This run uses the IHP SG13G2 PDK with a modified .lib file. The gates' delay, capacitance and power values were changed, so the results differ from those of the original IHP SG13G2. The other PDK files (.lef, .gds, wire RC) are unchanged.

==> src/rtl/uart_tx_arbiter.sv <==
// -----------------------------------------------------------------------------
// uart_tx_arbiter
//
// Shares one uart_tx serializer between NREQ byte-stream requesters. Whole
// messages are arbitrated round-robin, so one requester's bytes never
// interleave with another's. The grant is held from a message's first byte
// through the byte flagged last. Each byte goes through the uart_tx handshake:
// a one-cycle tx_dv, then wait for tx_active, then wait for tx_done, then an
// optional idle gap of GAP_CLKS cycles.
//
// Parameters:
//   NREQ       number of requesters (2..8)
//   GAP_CLKS   idle cycles after tx_done before the next byte is fetched
//   STALL_CLKS owner-stall limit in FETCH (STALL_TIMEOUT_EN builds only)
//
// Ports:
//   clk        system clock
//   reset_n    synchronous active-low reset
//   req_data   byte from requester i on bits [8i+7:8i]
//   req_valid  requester i has a byte
//   req_last   byte from requester i ends its message
//   req_ready  byte from requester i accepted this cycle
//   grant      one-hot current owner, 0 when idle
//   busy       grant held or byte in flight
//   tx_dv      uart_tx i_TX_DV
//   tx_byte    uart_tx i_TX_Byte
//   tx_active  uart_tx o_TX_Active
//   tx_done    uart_tx o_TX_Done
//   stall_err  one-cycle pulse when a stalled message is abandoned
//
// Optional feature (compile-time macro STALL_TIMEOUT_EN):
//   defined   - an owner that withholds req_valid in FETCH for STALL_CLKS
//               cycles loses the grant and its partial message is dropped.
//   undefined - FETCH waits indefinitely and stall_err is tied low.
// -----------------------------------------------------------------------------
module uart_tx_arbiter #(
  parameter int NREQ       = 2,
  parameter int GAP_CLKS   = 10,
  parameter int STALL_CLKS = 1000000
) (
  input  logic              clk,
  input  logic              reset_n,
  input  logic [8*NREQ-1:0] req_data,
  input  logic [NREQ-1:0]   req_valid,
  input  logic [NREQ-1:0]   req_last,
  output logic [NREQ-1:0]   req_ready,
  output logic [NREQ-1:0]   grant,
  output logic              busy,
  output logic              tx_dv,
  output logic [7:0]        tx_byte,
  input  logic              tx_active,
  input  logic              tx_done,
  output logic              stall_err
);

  localparam int PTR_W = (NREQ > 1) ? $clog2(NREQ) : 1;
  localparam int GAP_W = (GAP_CLKS > 0) ? $clog2(GAP_CLKS + 1) : 1;

  typedef enum logic [2:0] {
    IDLE,
    FETCH,
    SEND,
    WAIT_ACT,
    WAIT_DONE,
    GAP
  } state_t;

  state_t             state_q, state_d;
  logic [NREQ-1:0]    grant_q, grant_d;
  logic [PTR_W-1:0]   owner_q, owner_d;
  logic [PTR_W-1:0]   ptr_q, ptr_d;
  logic [7:0]         tx_byte_q, tx_byte_d;
  logic               last_q, last_d;
  logic [GAP_W-1:0]   gap_q, gap_d;

  // Owner's request lines
  logic               sel_valid;
  logic               sel_last;
  logic [7:0]         sel_data;

  // Round-robin search result
  logic               arb_found;
  logic [PTR_W-1:0]   arb_idx;
  logic [PTR_W-1:0]   arb_cand;

  logic [PTR_W-1:0]   next_ptr;
  logic               byte_end;
  logic               stall_hit;

`ifdef STALL_TIMEOUT_EN
  localparam int STALL_W = (STALL_CLKS > 0) ? $clog2(STALL_CLKS + 1) : 1;
  logic [STALL_W-1:0] stall_q, stall_d;
`endif

  // ---------------------------------------------------------------------------
  // Owner request mux
  // ---------------------------------------------------------------------------
  always_comb begin
    sel_valid = 1'b0;
    sel_last  = 1'b0;
    sel_data  = '0;
    for (int unsigned i = 0; i < NREQ; i++) begin
      if (owner_q == PTR_W'(i)) begin
        sel_valid = req_valid[i];
        sel_last  = req_last[i];
        sel_data  = req_data[8*i +: 8];
      end
    end
  end

  // ---------------------------------------------------------------------------
  // Round-robin search: first valid requester at or after ptr, wrapping mod NREQ
  // ---------------------------------------------------------------------------
  always_comb begin
    arb_found = 1'b0;
    arb_idx   = '0;
    arb_cand  = '0;
    for (int unsigned k = 0; k < NREQ; k++) begin
      arb_cand = PTR_W'((32'(ptr_q) + k) % NREQ);
      if (!arb_found && req_valid[arb_cand]) begin
        arb_found = 1'b1;
        arb_idx   = arb_cand;
      end
    end
  end

  // Pointer moves past the current owner when its message ends or is dropped
  assign next_ptr = (owner_q == PTR_W'(NREQ - 1)) ? '0 : owner_q + PTR_W'(1);

  // ---------------------------------------------------------------------------
  // Next-state / outputs
  // ---------------------------------------------------------------------------
  always_comb begin
    state_d   = state_q;
    grant_d   = grant_q;
    owner_d   = owner_q;
    ptr_d     = ptr_q;
    tx_byte_d = tx_byte_q;
    last_d    = last_q;
    gap_d     = gap_q;
    req_ready = '0;
    tx_dv     = 1'b0;
    byte_end  = 1'b0;
    stall_hit = 1'b0;

    unique case (state_q)
      IDLE: begin
        if (arb_found) begin
          grant_d = NREQ'(1) << arb_idx;
          owner_d = arb_idx;
          state_d = FETCH;
        end
      end

      FETCH: begin
        req_ready = grant_q & req_valid;
        if (sel_valid) begin
          tx_byte_d = sel_data;
          last_d    = sel_last;
          state_d   = SEND;
        end
`ifdef STALL_TIMEOUT_EN
        else if (stall_q == STALL_W'(STALL_CLKS - 1)) begin
          stall_hit = 1'b1;
          grant_d   = '0;
          ptr_d     = next_ptr;
          state_d   = IDLE;
        end
`endif
      end

      SEND: begin
        tx_dv   = 1'b1;
        state_d = WAIT_ACT;
      end

      WAIT_ACT: begin
        if (tx_active) begin
          state_d = WAIT_DONE;
        end
      end

      WAIT_DONE: begin
        if (tx_done) begin
          // With no gap configured the GAP state is skipped entirely.
          if (GAP_CLKS == 0) begin
            byte_end = 1'b1;
          end else begin
            gap_d   = GAP_W'(GAP_CLKS);
            state_d = GAP;
          end
        end
      end

      GAP: begin
        // Counter enters at GAP_CLKS and the state lasts exactly GAP_CLKS cycles.
        if (gap_q <= GAP_W'(1)) begin
          gap_d    = '0;
          byte_end = 1'b1;
        end else begin
          gap_d = gap_q - GAP_W'(1);
        end
      end

      default: begin
        state_d = IDLE;
      end
    endcase

    if (byte_end) begin
      if (last_q) begin
        grant_d = '0;
        ptr_d   = next_ptr;
        state_d = IDLE;
      end else begin
        state_d = FETCH;
      end
    end
  end

`ifdef STALL_TIMEOUT_EN
  // Counts consecutive FETCH cycles with the owner's valid low; any accept or
  // leaving FETCH clears it.
  always_comb begin
    stall_d = '0;
    if (state_q == FETCH && !sel_valid && !stall_hit) begin
      stall_d = stall_q + STALL_W'(1);
    end
  end

  always_ff @(posedge clk) begin
    if (!reset_n) begin
      stall_q <= '0;
    end else begin
      stall_q <= stall_d;
    end
  end

  assign stall_err = stall_hit;
`else
  // STALL_CLKS only matters for the timeout build; fold it into a sink.
  logic unused_stall_clks;
  assign unused_stall_clks = |32'(STALL_CLKS) | stall_hit;
  assign stall_err         = 1'b0;
`endif

  // ---------------------------------------------------------------------------
  // State registers
  // ---------------------------------------------------------------------------
  always_ff @(posedge clk) begin
    if (!reset_n) begin
      state_q   <= IDLE;
      grant_q   <= '0;
      owner_q   <= '0;
      ptr_q     <= '0;
      tx_byte_q <= '0;
      last_q    <= 1'b0;
      gap_q     <= '0;
    end else begin
      state_q   <= state_d;
      grant_q   <= grant_d;
      owner_q   <= owner_d;
      ptr_q     <= ptr_d;
      tx_byte_q <= tx_byte_d;
      last_q    <= last_d;
      gap_q     <= gap_d;
    end
  end

  assign grant   = grant_q;
  assign busy    = (state_q != IDLE);
  assign tx_byte = tx_byte_q;

endmodule

==> config.mk <==
export PLATFORM = ihp-sg13g2
export DESIGN_NAME = uart_tx_arbiter
export DESIGN_NICKNAME = d
export VERILOG_FILES = /design/src/rtl/uart_tx_arbiter.sv
export SDC_FILE = /design/constraint.sdc
export NUM_CORES = 1
export LEC_CHECK = 0
export ABC_AREA = 1
export BUFFER_PORTS_ARGS = -buffer_cell sg13g2_buf_2
export CORE_AREA = 18 18 81 84
export CTS_CLUSTER_SIZE = 4
export DETAILED_ROUTE_END_ITERATION = 10
export DIE_AREA = 0 0 99 102
export LIB_FILES = /design/modified/sg13g2_stdcell_typ_1p20V_25C.lib
export PLACE_DENSITY_LB_ADDON = 0.3
export SETUP_SLACK_MARGIN = 0.2
export SLEW_MARGIN = 20
export SYNTH_ARGS = -nofsm -noshare
export SYNTH_HDL_FRONTEND = slang
export SYNTH_SLANG_ARGS = --single-unit
export TNS_END_PERCENT = 10
==> constraint.sdc <==
create_clock -name clk -period 1.8 [get_ports clk]
set_input_delay 0.18 -clock clk [delete_from_list [all_inputs] [get_ports clk]]
set_output_delay 0.18 -clock clk [all_outputs]
set_load 0.02 [all_outputs]
==> ihp-sg13g2_excerpts/config.mk <==
# Excerpt of ihp-sg13g2/config.mk
# The design's config.mk overrides what is set with ?=.
export DONT_USE_CELLS += \
sg13g2_lgcp_1 \
sg13g2_sighold \
sg13g2_slgcp_1 \
sg13g2_dfrbp_2
export IO_PLACER_V ?= Metal2
export IO_PLACER_H ?= Metal3
export MIN_ROUTING_LAYER    ?= Metal2
export MAX_ROUTING_LAYER    ?= Metal5
==> ihp-sg13g2_excerpts/tech.lef <==
# Excerpt of ihp-sg13g2/lef/sg13g2_tech.lef
LAYER Metal1
  TYPE ROUTING ;
  DIRECTION HORIZONTAL ;
  PITCH 0.42 ;
  WIDTH 0.16 ;
END Metal1
LAYER Metal2
  TYPE ROUTING ;
  DIRECTION VERTICAL ;
  PITCH 0.48 ;
  WIDTH 0.20 ;
END Metal2
LAYER Metal3
  TYPE ROUTING ;
  DIRECTION HORIZONTAL ;
  PITCH 0.42 ;
  WIDTH 0.20 ;
END Metal3
LAYER Metal4
  TYPE ROUTING ;
  DIRECTION VERTICAL ;
  PITCH 0.48 ;
  WIDTH 0.20 ;
END Metal4
LAYER Metal5
  TYPE ROUTING ;
  DIRECTION HORIZONTAL ;
  PITCH 0.42 ;
  WIDTH 0.20 ;
END Metal5
# Excerpt of ihp-sg13g2/lef/sg13g2_stdcell.lef
SITE CoreSite
  CLASS CORE ;
  SIZE 0.48 BY 3.78 ;
END CoreSite
==> ihp-sg13g2_excerpts/setRC.tcl <==
# Excerpt of ihp-sg13g2/setRC.tcl
# kohm/um and pF/um, for estimates until the routed wires are extracted.
set_layer_rc -layer Metal2 -resistance 2.53519E-03 -capacitance 1.69121E-04
set_layer_rc -layer Metal3 -resistance 1.54329E-03 -capacitance 1.82832E-04
set_layer_rc -layer Metal4 -resistance 6.31424E-04 -capacitance 1.66454E-04
set_layer_rc -layer Metal5 -resistance 6.84051E-04 -capacitance 8.57431E-05
set_wire_rc -signal -resistance 2.07259E-03 -capacitance 1.73072E-04
set_wire_rc -clock -resistance 2.48603E-03 -capacitance 1.44812E-04
==> ihp-sg13g2_excerpts/modified/cells.lib <==
/* Modified .lib (not the original IHP SG13G2 values) */
/* Excerpt of the modified library that the flow read. It holds, for a selection of cell families,
   the type with the most total area after synthesis of run 1. Some cells of the worst setup path
   after layout of run 1 are included. Delay tables are given for some arcs of that path, cut to the
   rows and columns near its slews and loads. The other tables are samples, cut to their first index
   points. Other cells, attributes and tables are omitted. */
/* /design/modified/sg13g2_stdcell_typ_1p20V_25C.lib (modified) */
library (sg13g2_stdcell_typ_1p20V_25C) {
  delay_model : table_lookup;
  capacitive_load_unit (1,pf);
  leakage_power_unit : "1pW";
  time_unit : "1ns";
  voltage_unit : "1V";
  nom_voltage : 1.2;
  power_lut_template (POWER_7x7ds1) {
    variable_1 : input_transition_time;
    variable_2 : total_output_net_capacitance;
  }
  lu_table_template (TIMING_DELAY_7x7ds1) {
    variable_1 : input_net_transition;
    variable_2 : total_output_net_capacitance;
  }
  power_lut_template (passive_POWER_7x1ds1) {
    variable_1 : input_transition_time;
  }
  cell (sg13g2_a21oi_1) {
    area : 9.072;
    cell_leakage_power : 54.949;
    pin (Y) {
      direction : "output";
      function : "!((A1*A2)+B1)";
      timing () {
        related_pin : "A1";
        timing_sense : negative_unate;
        timing_type : combinational;
        cell_rise (TIMING_DELAY_7x7ds1) {
          index_1 ("0.0186, 0.0966, 0.174");
          index_2 ("0.001, 0.0234, 0.039");
          values ( \
            "0.0661434, 0.251971, 0.378918", \
            "0.102433, 0.297738, 0.425283", \
            "0.122299, 0.336217, 0.465385" \
          );
        }
      }
      internal_power () {
        related_pin : "B1";
        rise_power (POWER_7x7ds1) {
          index_1 ("0.0186, 0.0966, 0.174");
          index_2 ("0.001, 0.0234");
          values ( \
            "0.0015213, 0.00182483", \
            "0.00148097, 0.00165601", \
            "0.00158544, 0.00160408" \
          );
        }
      }
    }
    pin (A1) {
      direction : "input";
      capacitance : 0.00286322;
    }
    pin (A2) {
      direction : "input";
      capacitance : 0.00289702;
    }
    pin (B1) {
      direction : "input";
      capacitance : 0.00273438;
    }
  }
  cell (sg13g2_and3_1) {
    area : 12.7008;
    cell_leakage_power : 115.863;
    pin (X) {
      direction : "output";
      function : "(A*B*C)";
      timing () {
        related_pin : "A";
        timing_sense : positive_unate;
        timing_type : combinational;
        cell_rise (TIMING_DELAY_7x7ds1) {
          index_1 ("0.0186, 0.0966, 0.174");
          index_2 ("0.001, 0.0234, 0.039");
          values ( \
            "0.154629, 0.284674, 0.36029", \
            "0.209324, 0.340247, 0.416359", \
            "0.24914, 0.382703, 0.458853" \
          );
        }
      }
    }
    pin (A) {
      direction : "input";
      capacitance : 0.00187643;
    }
    pin (B) {
      direction : "input";
      capacitance : 0.00186066;
    }
    pin (C) {
      direction : "input";
      capacitance : 0.00186664;
    }
  }
  cell (sg13g2_buf_16) {
    area : 45.36;
    cell_leakage_power : 775.818;
    pin (X) {
      direction : "output";
      function : "A";
    }
    pin (A) {
      direction : "input";
      capacitance : 0.0179024;
    }
  }
  cell (sg13g2_buf_8) {
    area : 23.5872;
    pin (X) {
      direction : "output";
      function : "A";
      timing () {
        related_pin : "A";
        timing_sense : positive_unate;
        timing_type : combinational;
        cell_rise (TIMING_DELAY_7x7ds1) {
          index_1 ("0.0966, 0.174, 0.3294");
          index_2 ("0.001, 0.1872");
          values ( \
            "0.177989, 0.318621", \
            "0.224724, 0.369086", \
            "0.292304, 0.445145" \
          );
        }
      }
    }
    pin (A) {
      direction : "input";
      capacitance : 0.00899407;
    }
  }
  cell (sg13g2_dfrbpq_1) {
    area : 48.9888;
    cell_leakage_power : 515.621;
    pin (Q) {
      direction : "output";
      function : "IQ";
    }
    pin (CLK) {
      direction : "input";
      capacitance : 0.00254811;
      internal_power () {
        rise_power (passive_POWER_7x1ds1) {
          index_1 ("0.0186, 0.0966");
          values ( \
            "0.00883744, 0.0085284" \
          );
        }
      }
    }
    pin (D) {
      direction : "input";
      capacitance : 0.00130605;
    }
    pin (RESET_B) {
      direction : "input";
      capacitance : 0.00467973;
    }
    ff (IQ,IQN) {
      clear : "RESET_B'";
      clocked_on : "CLK";
      next_state : "D";
    }
  }
  cell (sg13g2_dfrbpq_2) {
    area : 50.8032;
    pin (Q) {
      direction : "output";
      function : "IQ";
      timing () {
        related_pin : "CLK";
        timing_sense : non_unate;
        timing_type : rising_edge;
        cell_fall (TIMING_DELAY_7x7ds1) {
          index_1 ("0.0966, 0.174");
          index_2 ("0.001, 0.0468");
          values ( \
            "0.226854, 0.296008", \
            "0.254954, 0.324102" \
          );
        }
      }
    }
    pin (CLK) {
      direction : "input";
      capacitance : 0.00255674;
    }
    pin (D) {
      direction : "input";
      capacitance : 0.00130942;
    }
    pin (RESET_B) {
      direction : "input";
      capacitance : 0.00472026;
    }
    ff (IQ,IQN) {
      clear : "RESET_B'";
      clocked_on : "CLK";
      next_state : "D";
    }
  }
  cell (sg13g2_inv_1) {
    area : 5.4432;
    cell_leakage_power : 59.223;
    pin (Y) {
      direction : "output";
      function : "!(A)";
    }
    pin (A) {
      direction : "input";
      capacitance : 0.00283878;
    }
  }
  cell (sg13g2_inv_2) {
    area : 7.2576;
    pin (Y) {
      direction : "output";
      function : "!(A)";
      timing () {
        related_pin : "A";
        timing_sense : negative_unate;
        timing_type : combinational;
        cell_rise (TIMING_DELAY_7x7ds1) {
          index_1 ("0.0966, 0.174");
          index_2 ("0.001, 0.0468, 0.078");
          values ( \
            "0.0531883, 0.200211, 0.271281", \
            "0.0652959, 0.252966, 0.332565" \
          );
        }
      }
    }
    pin (A) {
      direction : "input";
      capacitance : 0.00561813;
    }
  }
  cell (sg13g2_inv_4) {
    area : 10.8864;
    pin (Y) {
      direction : "output";
      function : "!(A)";
      timing () {
        related_pin : "A";
        timing_sense : negative_unate;
        timing_type : combinational;
        cell_rise (TIMING_DELAY_7x7ds1) {
          index_1 ("0.0186, 0.0966, 0.174");
          index_2 ("0.001, 0.0936, 0.156");
          values ( \
            "0.0264018, 0.133367, 0.201949", \
            "0.0490843, 0.200382, 0.271618", \
            "0.059994, 0.253337, 0.333135" \
          );
        }
      }
    }
    pin (A) {
      direction : "input";
      capacitance : 0.0111089;
    }
  }
  cell (sg13g2_nand2_1) {
    area : 7.2576;
    cell_leakage_power : 43.0602;
    pin (Y) {
      direction : "output";
      function : "!(A*B)";
    }
    pin (A) {
      direction : "input";
      capacitance : 0.0023376;
    }
    pin (B) {
      direction : "input";
      capacitance : 0.00241228;
    }
  }
  cell (sg13g2_nand3_1) {
    area : 9.072;
    pin (Y) {
      direction : "output";
      function : "!(A*B*C)";
      timing () {
        related_pin : "B";
        timing_sense : negative_unate;
        timing_type : combinational;
        cell_fall (TIMING_DELAY_7x7ds1) {
          index_1 ("0.0186, 0.0966");
          index_2 ("0.001, 0.0234");
          values ( \
            "0.0730413, 0.258441", \
            "0.108642, 0.305599" \
          );
        }
      }
    }
    pin (A) {
      direction : "input";
      capacitance : 0.00233261;
    }
    pin (B) {
      direction : "input";
      capacitance : 0.00243769;
    }
    pin (C) {
      direction : "input";
      capacitance : 0.00241313;
    }
  }
  cell (sg13g2_nor2b_1) {
    area : 9.072;
    cell_leakage_power : 72.9445;
    pin (Y) {
      direction : "output";
      function : "!(A+!B_N)";
      timing () {
        related_pin : "A";
        timing_sense : negative_unate;
        timing_type : combinational;
        cell_rise (TIMING_DELAY_7x7ds1) {
          index_1 ("0.0186, 0.0966");
          index_2 ("0.001, 0.0234, 0.039");
          values ( \
            "0.0445057, 0.211791, 0.325403", \
            "0.0734002, 0.256234, 0.36999" \
          );
        }
      }
    }
    pin (A) {
      direction : "input";
      capacitance : 0.00266037;
    }
    pin (B_N) {
      direction : "input";
      capacitance : 0.002062;
    }
  }
  cell (sg13g2_o21ai_1) {
    area : 9.072;
    cell_leakage_power : 82.316;
    pin (Y) {
      direction : "output";
      function : "!((A1+A2)*B1)";
      timing () {
        related_pin : "A1";
        timing_sense : negative_unate;
        timing_type : combinational;
        cell_rise (TIMING_DELAY_7x7ds1) {
          index_1 ("0.0186, 0.0966");
          index_2 ("0.001, 0.0234, 0.039");
          values ( \
            "0.0935781, 0.313078, 0.463378", \
            "0.133488, 0.358445, 0.509141" \
          );
        }
      }
      internal_power () {
        related_pin : "B1";
        rise_power (POWER_7x7ds1) {
          index_1 ("0.0186, 0.0966");
          index_2 ("0.001, 0.0234, 0.039");
          values ( \
            "0.00134639, 0.00175468, 0.00174862", \
            "0.00122446, 0.00156704, 0.00159802" \
          );
        }
      }
    }
    pin (A1) {
      direction : "input";
      capacitance : 0.00266352;
    }
    pin (A2) {
      direction : "input";
      capacitance : 0.00263907;
    }
    pin (B1) {
      direction : "input";
      capacitance : 0.00253561;
    }
  }
  cell (sg13g2_or3_1) {
    area : 12.7008;
    cell_leakage_power : 114.608;
    pin (X) {
      direction : "output";
      function : "(A+B+C)";
      timing () {
        related_pin : "A";
        timing_sense : positive_unate;
        timing_type : combinational;
        cell_rise (TIMING_DELAY_7x7ds1) {
          index_1 ("0.0186, 0.0966");
          index_2 ("0.001, 0.0234");
          values ( \
            "0.075531, 0.15467", \
            "0.123367, 0.202968" \
          );
        }
      }
    }
    pin (A) {
      direction : "input";
      capacitance : 0.0020235;
    }
    pin (B) {
      direction : "input";
      capacitance : 0.00197155;
    }
    pin (C) {
      direction : "input";
      capacitance : 0.0018744;
    }
  }
  cell (sg13g2_tiehi) {
    area : 7.2576;
    cell_leakage_power : 34.259;
    pin (L_HI) {
      direction : "output";
      function : "1";
    }
  }
}
(results with the modified .lib)
# After elaboration in Yosys (flattened, before gate mapping)

Cells that the tools add are included.

Register bits: 20
Input port bits: 24
Output and inout bits: 15
Logic and storage cells: 66

Add/sub/neg operators: 3
Order comparisons: 3
Equality and inequality tests: 11
Shift-type cells: 1
Mux-type cells: 30
Bitwise operators: 1
Reduce and logical (&&, ||, !) cells: 10

Operator list:

| kind                                                 | count |
|---|---|
| one-hot mux 3 bit (6 select lines)                   | 1 |
| 2-to-1 mux 1 bit                                     | 15 |
| 2-to-1 mux 3 bit                                     | 5 |
| inequality test 3 bit (second input constant)        | 4 |
| 2-to-1 mux 2 bit                                     | 5 |
| 2-to-1 mux 4 bit                                     | 2 |
| 2-to-1 mux 8 bit                                     | 1 |
| one-hot mux 4 bit (2 select lines)                   | 1 |
| AND reduction 2 bit                                  | 4 |
| equality test 3 x 2 -> 1 bit (second input constant) | 2 |
| equality test 3 bit (second input constant)          | 2 |
| AND reduction 5 bit                                  | 1 |
| <= comparator 4 x 1 -> 1 bit (second input constant) | 1 |
| < comparator 1 x 2 -> 1 bit (second input constant)  | 2 |
| inequality test 2 bit (second input constant)        | 2 |
| subtractor 4 x 1 -> 4 bit (second input constant)    | 1 |
| equality test 3 x 1 -> 1 bit (second input constant) | 1 |
| logical NOT 3 bit                                    | 1 |
| nonzero test 3 bit                                   | 1 |
| adder 1 bit (second input constant)                  | 2 |
| bitwise AND 2 bit                                    | 1 |
| nonzero test 2 bit                                   | 1 |
| left shift 1 x 1 -> 2 bit (first input constant)     | 1 |
| logical AND 1 bit                                    | 1 |
| logical NOT 1 bit                                    | 1 |

# Longest topological paths before layout

Gate-level depths: netlist of run 1.

Depth after elaboration: 11
Mapped depth: 11
Mapped depth without buffers: 11

# Worst setup path after synthesis of run 1

No wires, ideal clock.

Path type: register to register
Start: register state_q[0]
End: register tx_byte_q[4], in the netlist tx_byte[4]
Setup time: 143 ps
Arrival: 1100 ps
Required time: 1657 ps
Setup slack: 557 ps
Stages on the path, launching flop included: 8
Path buffers: 1
Clock period less this slack: 1243 ps
Path through: dfrbpq_1 -> nand3_1 -> inv_2 -> nand2_2 -> inv_8 -> buf_16 -> o21ai_1 -> a21oi_2

Longest elaborated chain between the ends: 2

Ends and longest elaborated chain:

| what                                 | RTL line | text |
|---|---|---|
| start, declared                      | 68       | `state_t state_q, state_d;` |
| start signal, assigned               | 260      | `state_q <= state_d;` |
| equality test 3 x 1 -> 1 bit         | 146      | `unique case (state_q)` |
| AND reduction 2 bit (no source line) | --       |  |
| end signal, assigned                 | 264      | `tx_byte_q <= tx_byte_d;` |
| end, declared                        | 72       | `logic [7:0] tx_byte_q, tx_byte_d;` |

Every way passes these cells.
A chain may end at the register's enable or synchronous reset.

# Worst setup path in the final report of run 1

Start: register state_q[2]
End: output req_ready[0]

Longest elaborated chain between the ends: 2

Ends and longest elaborated chain:

| what                         | RTL line | text |
|---|---|---|
| equality test 3 x 1 -> 1 bit | 146      |  |
| 2-to-1 mux 2 bit             | 146      |  |
| end, declared                | 46       | `output logic [NREQ-1:0] req_ready,` |

Every way passes these cells.

# Cells and area after synthesis of run 1, for the excerpt's cell types

Cells by type:

| library cell                  | count | total area (µm²) |
|---|---|---|
| dfrbpq_1                      | 20    | 979.8 |
| a21oi_1                       | 23    | 208.7 |
| o21ai_1                       | 15    | 136.1 |
| nor2b_1                       | 13    | 117.9 |
| nand2_1                       | 15    | 108.9 |
| inv_1                         | 10    | 54.4 |
| nand3_1                       | 6     | 54.4 |
| buf_16                        | 1     | 45.4 |
| and3_1                        | 2     | 25.4 |
| inv_4                         | 2     | 21.8 |
| or3_1                         | 1     | 12.7 |
| inv_2                         | 1     | 7.3 |
| tiehi                         | 1     | 7.3 |
| types not in the excerpt (12) | 38    | 355.6 |
| total                         | 148   | 2135.5 |

# Slew, load and delay along the final worst setup path of run 1

Extracted parasitics: loads include the wires, and delays are computed at the effective capacitance, not at the whole load.

Path type: register to output
Launch clock arrival: 0.3973 ns

Arcs:

| library cell | arc      | edge in and out | wire delay to the input (ns) | input transition (ns) | fanout | output load (pF) | arc delay (ns) |
|---|---|---|---|---|---|---|---|
| dfrbpq_2     | CLK to Q | rise to fall    | 0.0000                       | 0.0994                | 2      | 0.0190           | 0.2549 |
| inv_4        | A to Y   | fall to rise    | 0.0004                       | 0.0465                | 2      | 0.0079           | 0.0436 |
| nand3_1      | B to Y   | rise to fall    | 0.0001                       | 0.0324                | 2      | 0.0120           | 0.1715 |
| inv_2        | A to Y   | fall to rise    | 0.0002                       | 0.1644                | 4      | 0.0151           | 0.1198 |
| and3_1       | A to X   | rise to rise    | 0.0003                       | 0.0959                | 1      | 0.0122           | 0.2739 |
| buf_8        | A to X   | rise to rise    | 0.0001                       | 0.1137                | 1      | 0.0244           | 0.2060 |

Arrival: 1.4684 ns
Required time: 1.6200 ns
Setup slack: 0.1516 ns

(results with the modified .lib)
==> run metrics, run 1 <==
clk buf depth 2; Slowest cell on crit path and3_1; setup TNS 0 ns; Fillers 215; final hold violation count 0; cells after synthesis 148; worst-path fanout max 4; Yosys reg bits 20; Pwr Density 458 mW/mm^2; Core Region 0.00401 mm^2; register area share after synthesis 45.9%; fraction of layout instances using a drive strength above 1 26.5%; power share of the sequential group 52.3%; CTS buffer count 5; Worst Setup End Kind output port; status complete, no violations; Port Buffers 37; final worst setup slack 0.152 ns; startpoint types flip-flop; width of the die 99 um; antenna-violating nets left 0; leakage power 59.5 nW; Slew HR 88.5%; area delta synth->final 26.6%; Metal3 WL 1.68 mm; Final Cycle Share 91.6%; post-place setup slack 0.293 ns; critical path type reg -> out; worst slew pin tran 0.289 ns; Worst-path clk slew 0.10 ns; n_taps 0; Unique masters post-synth 25; mapped cell area 0.00214 mm^2; fmax 607 MHz; Worst-Skew Late Latency 0.41 ns; IO Pins 39; final setup fails 0; Comb pwr share 37.3%; switching power 0.431 mW; H-Tree Depth 2; DR vias 1,139; via density per instance 5.20; Core Rows 17; fin nets 245; drt first pass iters 4; cell area after layout 0.00270 mm^2; most frequent cells in the layout 42 x buf_2, 23 x a21oi_1, 20 x tiehi; Wirelength per Cell 20.3 um; max-fanout violation count 0; Total GRT Usage 6.64%; antenna violations before repair 0; Required @ worst endpoint 1.62 ns; Sw Share 34.8%; root buf cell buf_2; worst endpoint data arrival time 1.47 ns; pin count of the biggest net entering global routing 9; worst path cell trace inv_4 > nand3_1 > inv_2 > and3_1 > buf_8; total power 1.24 mW; TritonCTS clock tree built; post-route Metal2 wirelength 2.53 mm; clock share of power 10.4%; Max Cap Violations 0; Pins Over Slew Limit 0; first-pass GRT wire length 7.19 mm; worst vdd ir 3.66 mV; vias in the first global route 1,156; Setup Skew 0.00816 ns; GPL Wtd Cong 0.531; Hold Path Class in -> reg; grt ovf 0; Synthesis Warnings 1; Detailed Place HPWL 3.60 mm; Die Span Y 102 um; Post-Route WL 4.46 mm; Post-route DRC 0; internal power 0.806 mW; CP peak stage delay 0.27 ns; syn_area_per_cell 14.4 um^2; Tmin final 1.65 ns; ant diodes 0; DR WL Metal4 241 um; Synth Flop Type dfrbpq_1; Sink Count 20; Post-DP Area 0.00259 mm^2; die area 0.0101 mm^2; Initial DRC Count 72; RSZ-0062 raised after global routing true; commonest non-fill, non-tap cell in the layout buf_2; starting density of the core 53.3%
==> final cells by class <==
class                      instances  area, um^2  share of cell area (%)
inverter                          14         102                    3.76
tie                               21         152                    5.64
timing repair buffer              52         461                    17.0
multi-input combinational        107         958                    35.4
sequential                        20         985                    36.4
clock buffer                       5        45.4                    1.68
==> flip-flops by register name (all words and copies together), names as in the netlist <==
name / cells
ptr_q: 1
state_q: 3
gap_q: 4
last_q: 1
owner_q: 1
grant: 2
tx_byte: 8
==> path summary, 6_finish.rpt <==
path / startpoint / endpoint / slack, ns / cells past startpoint
worst max-delay path: state_q[2] / req_ready[0] / 0.15 / 5
worst min-delay path: req_data[14] / tx_byte[6] / 0.1 / 3
worst max register to register: state_q[2] / tx_byte[4] / 0.19 / 9
worst min register to register: tx_byte[6] / tx_byte[6] / 0.44 / 2
==> cell usage after synthesis (2+ instances only) <==
cell / instances / area, um^2
nor3_1: 6 / 54.4
nor2_1: 14 / 102
o21ai_1: 15 / 136
nor2b_1: 13 / 118
nand2_1: 15 / 109
and3_1: 2 / 25.4
nand3_1: 6 / 54.4
inv_1: 10 / 54.4
nand2_2: 4 / 43.5
dfrbpq_1: 20 / 980
nand2b_1: 2 / 18.1
a21oi_1: 23 / 209
nor2_2: 2 / 21.8
inv_4: 2 / 21.8
buf_1: 3 / 21.8
a21oi_2: 2 / 29.0
==> worst max-delay path: cells and delay by family, from the launching register on <==
family                 cells  cell delay [ns]
DFF                        1             0.25
buffers and inverters      3             0.37
and+or+nand+nor            2             0.44
==> metrics by stage <==
step                util (%)  std cells  hold WS (ns)
finish                  67.4        219        0.0987
global route            67.4        219        0.0500
CTS                     67.4        219        0.0804
detailed placement      64.7        208         0.408
global placement        64.7        208         0.386
floorplan                  -        167         0.296
==> kinds of logic after synthesis <==
kind of cell / share of synthesized area (%)
compound gates: 18.7
flops: 45.9
simple gates: 26.2
other cells: 0.680
buf+inv: 8.58
==> power by group through the flow <==
| stage | registers [mW] | logic [mW] | clock network (mW) |
|---|---|---|---|
| floorplan | 0.687 | 0.274 | 0 |
| global placement | 0.661 | 0.410 | 0 |
| detailed placement | 0.664 | 0.426 | 0 |
| CTS | 0.648 | 0.452 | 0.134 |
| global route | 0.659 | 0.520 | 0.152 |
| finish | 0.647 | 0.461 | 0.129 |
==> timing repair <==
action                                  in CTS  in global routing
pin swaps                                    2                  1
setup buffers                                6                  0
cloned                                       0                  0
hold buffers                                 0                  0
endpoints found under the setup margin       2                 15
hold endpoints to repair                     0                  0
gates resized for setup                      4                  1
==> routing by layer <==
layer   vias to the layer above  global-route usage, %  part of all wire [%]
Metal1                      625                      -                     -
Metal2                      473                   17.8                    57
Metal3                       39                   8.99                    38
Metal4                        2                  0.799                   5.4
Metal5                        -                      0                 0.067
No activity file was read; power rests on OpenSTA's default activity.
==> inputs of run 2 (changes only) <==
BUFFER_PORTS_ARGS = unset   (was -buffer_cell sg13g2_buf_2)
CORE_AREA = unset   (was 18 18 81 84)
CORE_UTILIZATION = 30   (was unset)
DIE_AREA = unset   (was 0 0 99 102)
DONT_BUFFER_PORTS = 1   (was unset)
(results with the modified .lib)
==> run 2 against run 1 <==
Compared with the run above:
- sequential share of layout area grew 3.6 points
- total power shrank 2.2%
- clock power grew 31%
- via count shrank 11%
- die area grew 41%
- setup slack gained 0.094 ns
- sequential power grew 7.3%
- clock-buffer cell count is the same
- largest cell class unchanged
- utilization shrank 31 points
- fmax grew 6.1%
- clock skew shrank 0.0039 ns
==> run metrics, run 2 (synthesized netlist as in run 1, its figures left out) <==
antenna violations before repair 0; final hold violation count 0; post-CTS setup buffers 0; n_taps 0; Reg2Reg Depth 9; worst reg2reg endpoint state_q[0]; worst endpoint data arrival time 1.37 ns; Worst Setup End Kind output port; Pins Over Slew Limit 0; Slowest cell on crit path and3_1; Top Layer Used Metal4; Final Cycle Share 86.3%; clk buf depth 2; critical register-to-register path startpoint state_q[0]; Initial DRC Count 51; Post-DP Area 0.00225 mm^2; area delta synth->final 14.5%; Max Cap Violations 0; cell area after layout 0.00245 mm^2; Detailed Place HPWL 3.40 mm; Tmin final 1.55 ns; antenna-violating nets left 0; GPL Wtd Cong 0.541; Port Buffers 0; Required @ worst endpoint 1.62 ns; final setup fails 0; Die Span Y 119 um; Post-route DRC 0; starting density of the core 32.0%; critical path type reg -> out; worst slew pin tran 0.251 ns; CP Launch Point state_q[1]; Fillers 427; IO Pins 39; Total GRT Usage 4.42%; hold_ws 0.0178 ns; Sink Count 20; fin nets 209; Slew HR 90.0%; via density per instance 5.53; vias in the first global route 1,003; post-route Metal2 wirelength 2.32 mm; startpoint types flip-flop; most frequent cells in the layout 23 x a21oi_1, 20 x dfrbpq_1, 20 x tiehi; first-pass GRT wire length 6.72 mm; worst path cell trace inv_4 > nand3_1 > inv_2 > and3_1; setup TNS 0 ns; fmax 643 MHz; R2R Setup Slk 0.27 ns; commonest non-fill, non-tap cell in the layout a21oi_1; Wirelength per Cell 23.1 um; Setup Skew 0.00423 ns; worst vdd ir 2.92 mV; CP peak stage delay 0.36 ns; max-fanout violation count 0; CTS buffer count 5; Core Rows 21; worst-path fanout max 4; ant diodes 0; root buf cell buf_4; drt first pass iters 4; Worst-path clk slew 0.08 ns; H-Tree Depth 2; die area 0.0142 mm^2; Post-Route WL 4.24 mm; leakage power 165 nW; pin count of the biggest net entering global routing 14; Worst-Skew Late Latency 0.39 ns; DR WL Metal4 38 um; total power 1.21 mW; Core Region 0.00667 mm^2; TritonCTS clock tree built; status complete, no violations; fraction of layout instances using a drive strength above 1 11.5%; grt ovf 0; Metal3 WL 1.88 mm; Setup crit end req_ready[1]; width of the die 119 um; Pwr Density 495 mW/mm^2; RSZ-0062 raised after global routing true; DR vias 1,012; Largest register FFs 8; Hold Path Class in -> reg
==> run 2: how the worst min path moves through the flow <==
stage,to,slack (ns),depth (start not counted),from
2_1_floorplan,last_q,0.30,2,reset_n
3_3_place_gp,state_q[0],0.31,2,reset_n
3_5_place_dp,state_q[0],0.31,2,reset_n
4_1_cts,tx_byte[1],0.00003,2,req_data[9]
5_1_grt,tx_byte[0],0.001,2,req_data[8]
6_report,last_q,0.02,2,req_last[1]
==> run 2: layer usage <==
| layer | vias to the layer above | track usage, % |
|---|---|---|
| Metal1 | 558 | - |
| Metal2 | 448 | 11.4 |
| Metal3 | 6 | 6.84 |
| Metal4 | 0 | 0 |
| Metal5 | - | 0 |
==> run 2: cell type report <==
class                      instances  area, um^2  share of cell area [%]
clock buffer                       5        72.6                    2.97
inverter                          14         102                    4.15
multi-input combinational        107         965                    39.5
sequential                        20         980                    40.1
tie                               21         152                    6.23
timing repair buffer              16         174                    7.12
==> run 2: report_power, final <==
group          switching [mW]  internal, mW
sequential             0.0955         0.598
combinational           0.225         0.123
clock                  0.0895        0.0789
total                   0.410         0.800
==> run 2: worst max-delay path, delay by kind of cell, from the launching register on <==
family	cells	cell delay, ns
and+or+nand+nor	2	0.52
DFF	1	0.28
buffers and inverters	2	0.19
==> run 2: metrics by stage <==
step                      worst slack [ns]  cells  util, %
final                                0.246    183     36.7
after global placement               0.322    170     33.8
after CTS                            0.227    178     35.6
after floorplan                      0.557    167        -
after detailed placement             0.322    170     33.8
after global routing                 0.133    183     36.7
==> run 2: repair_timing <==
action,4_1_cts,5_1_grt
hold buffers,3,3
endpoints found under the hold margin,14,3
endpoints found under the setup margin,0,16
gates resized for setup,0,3
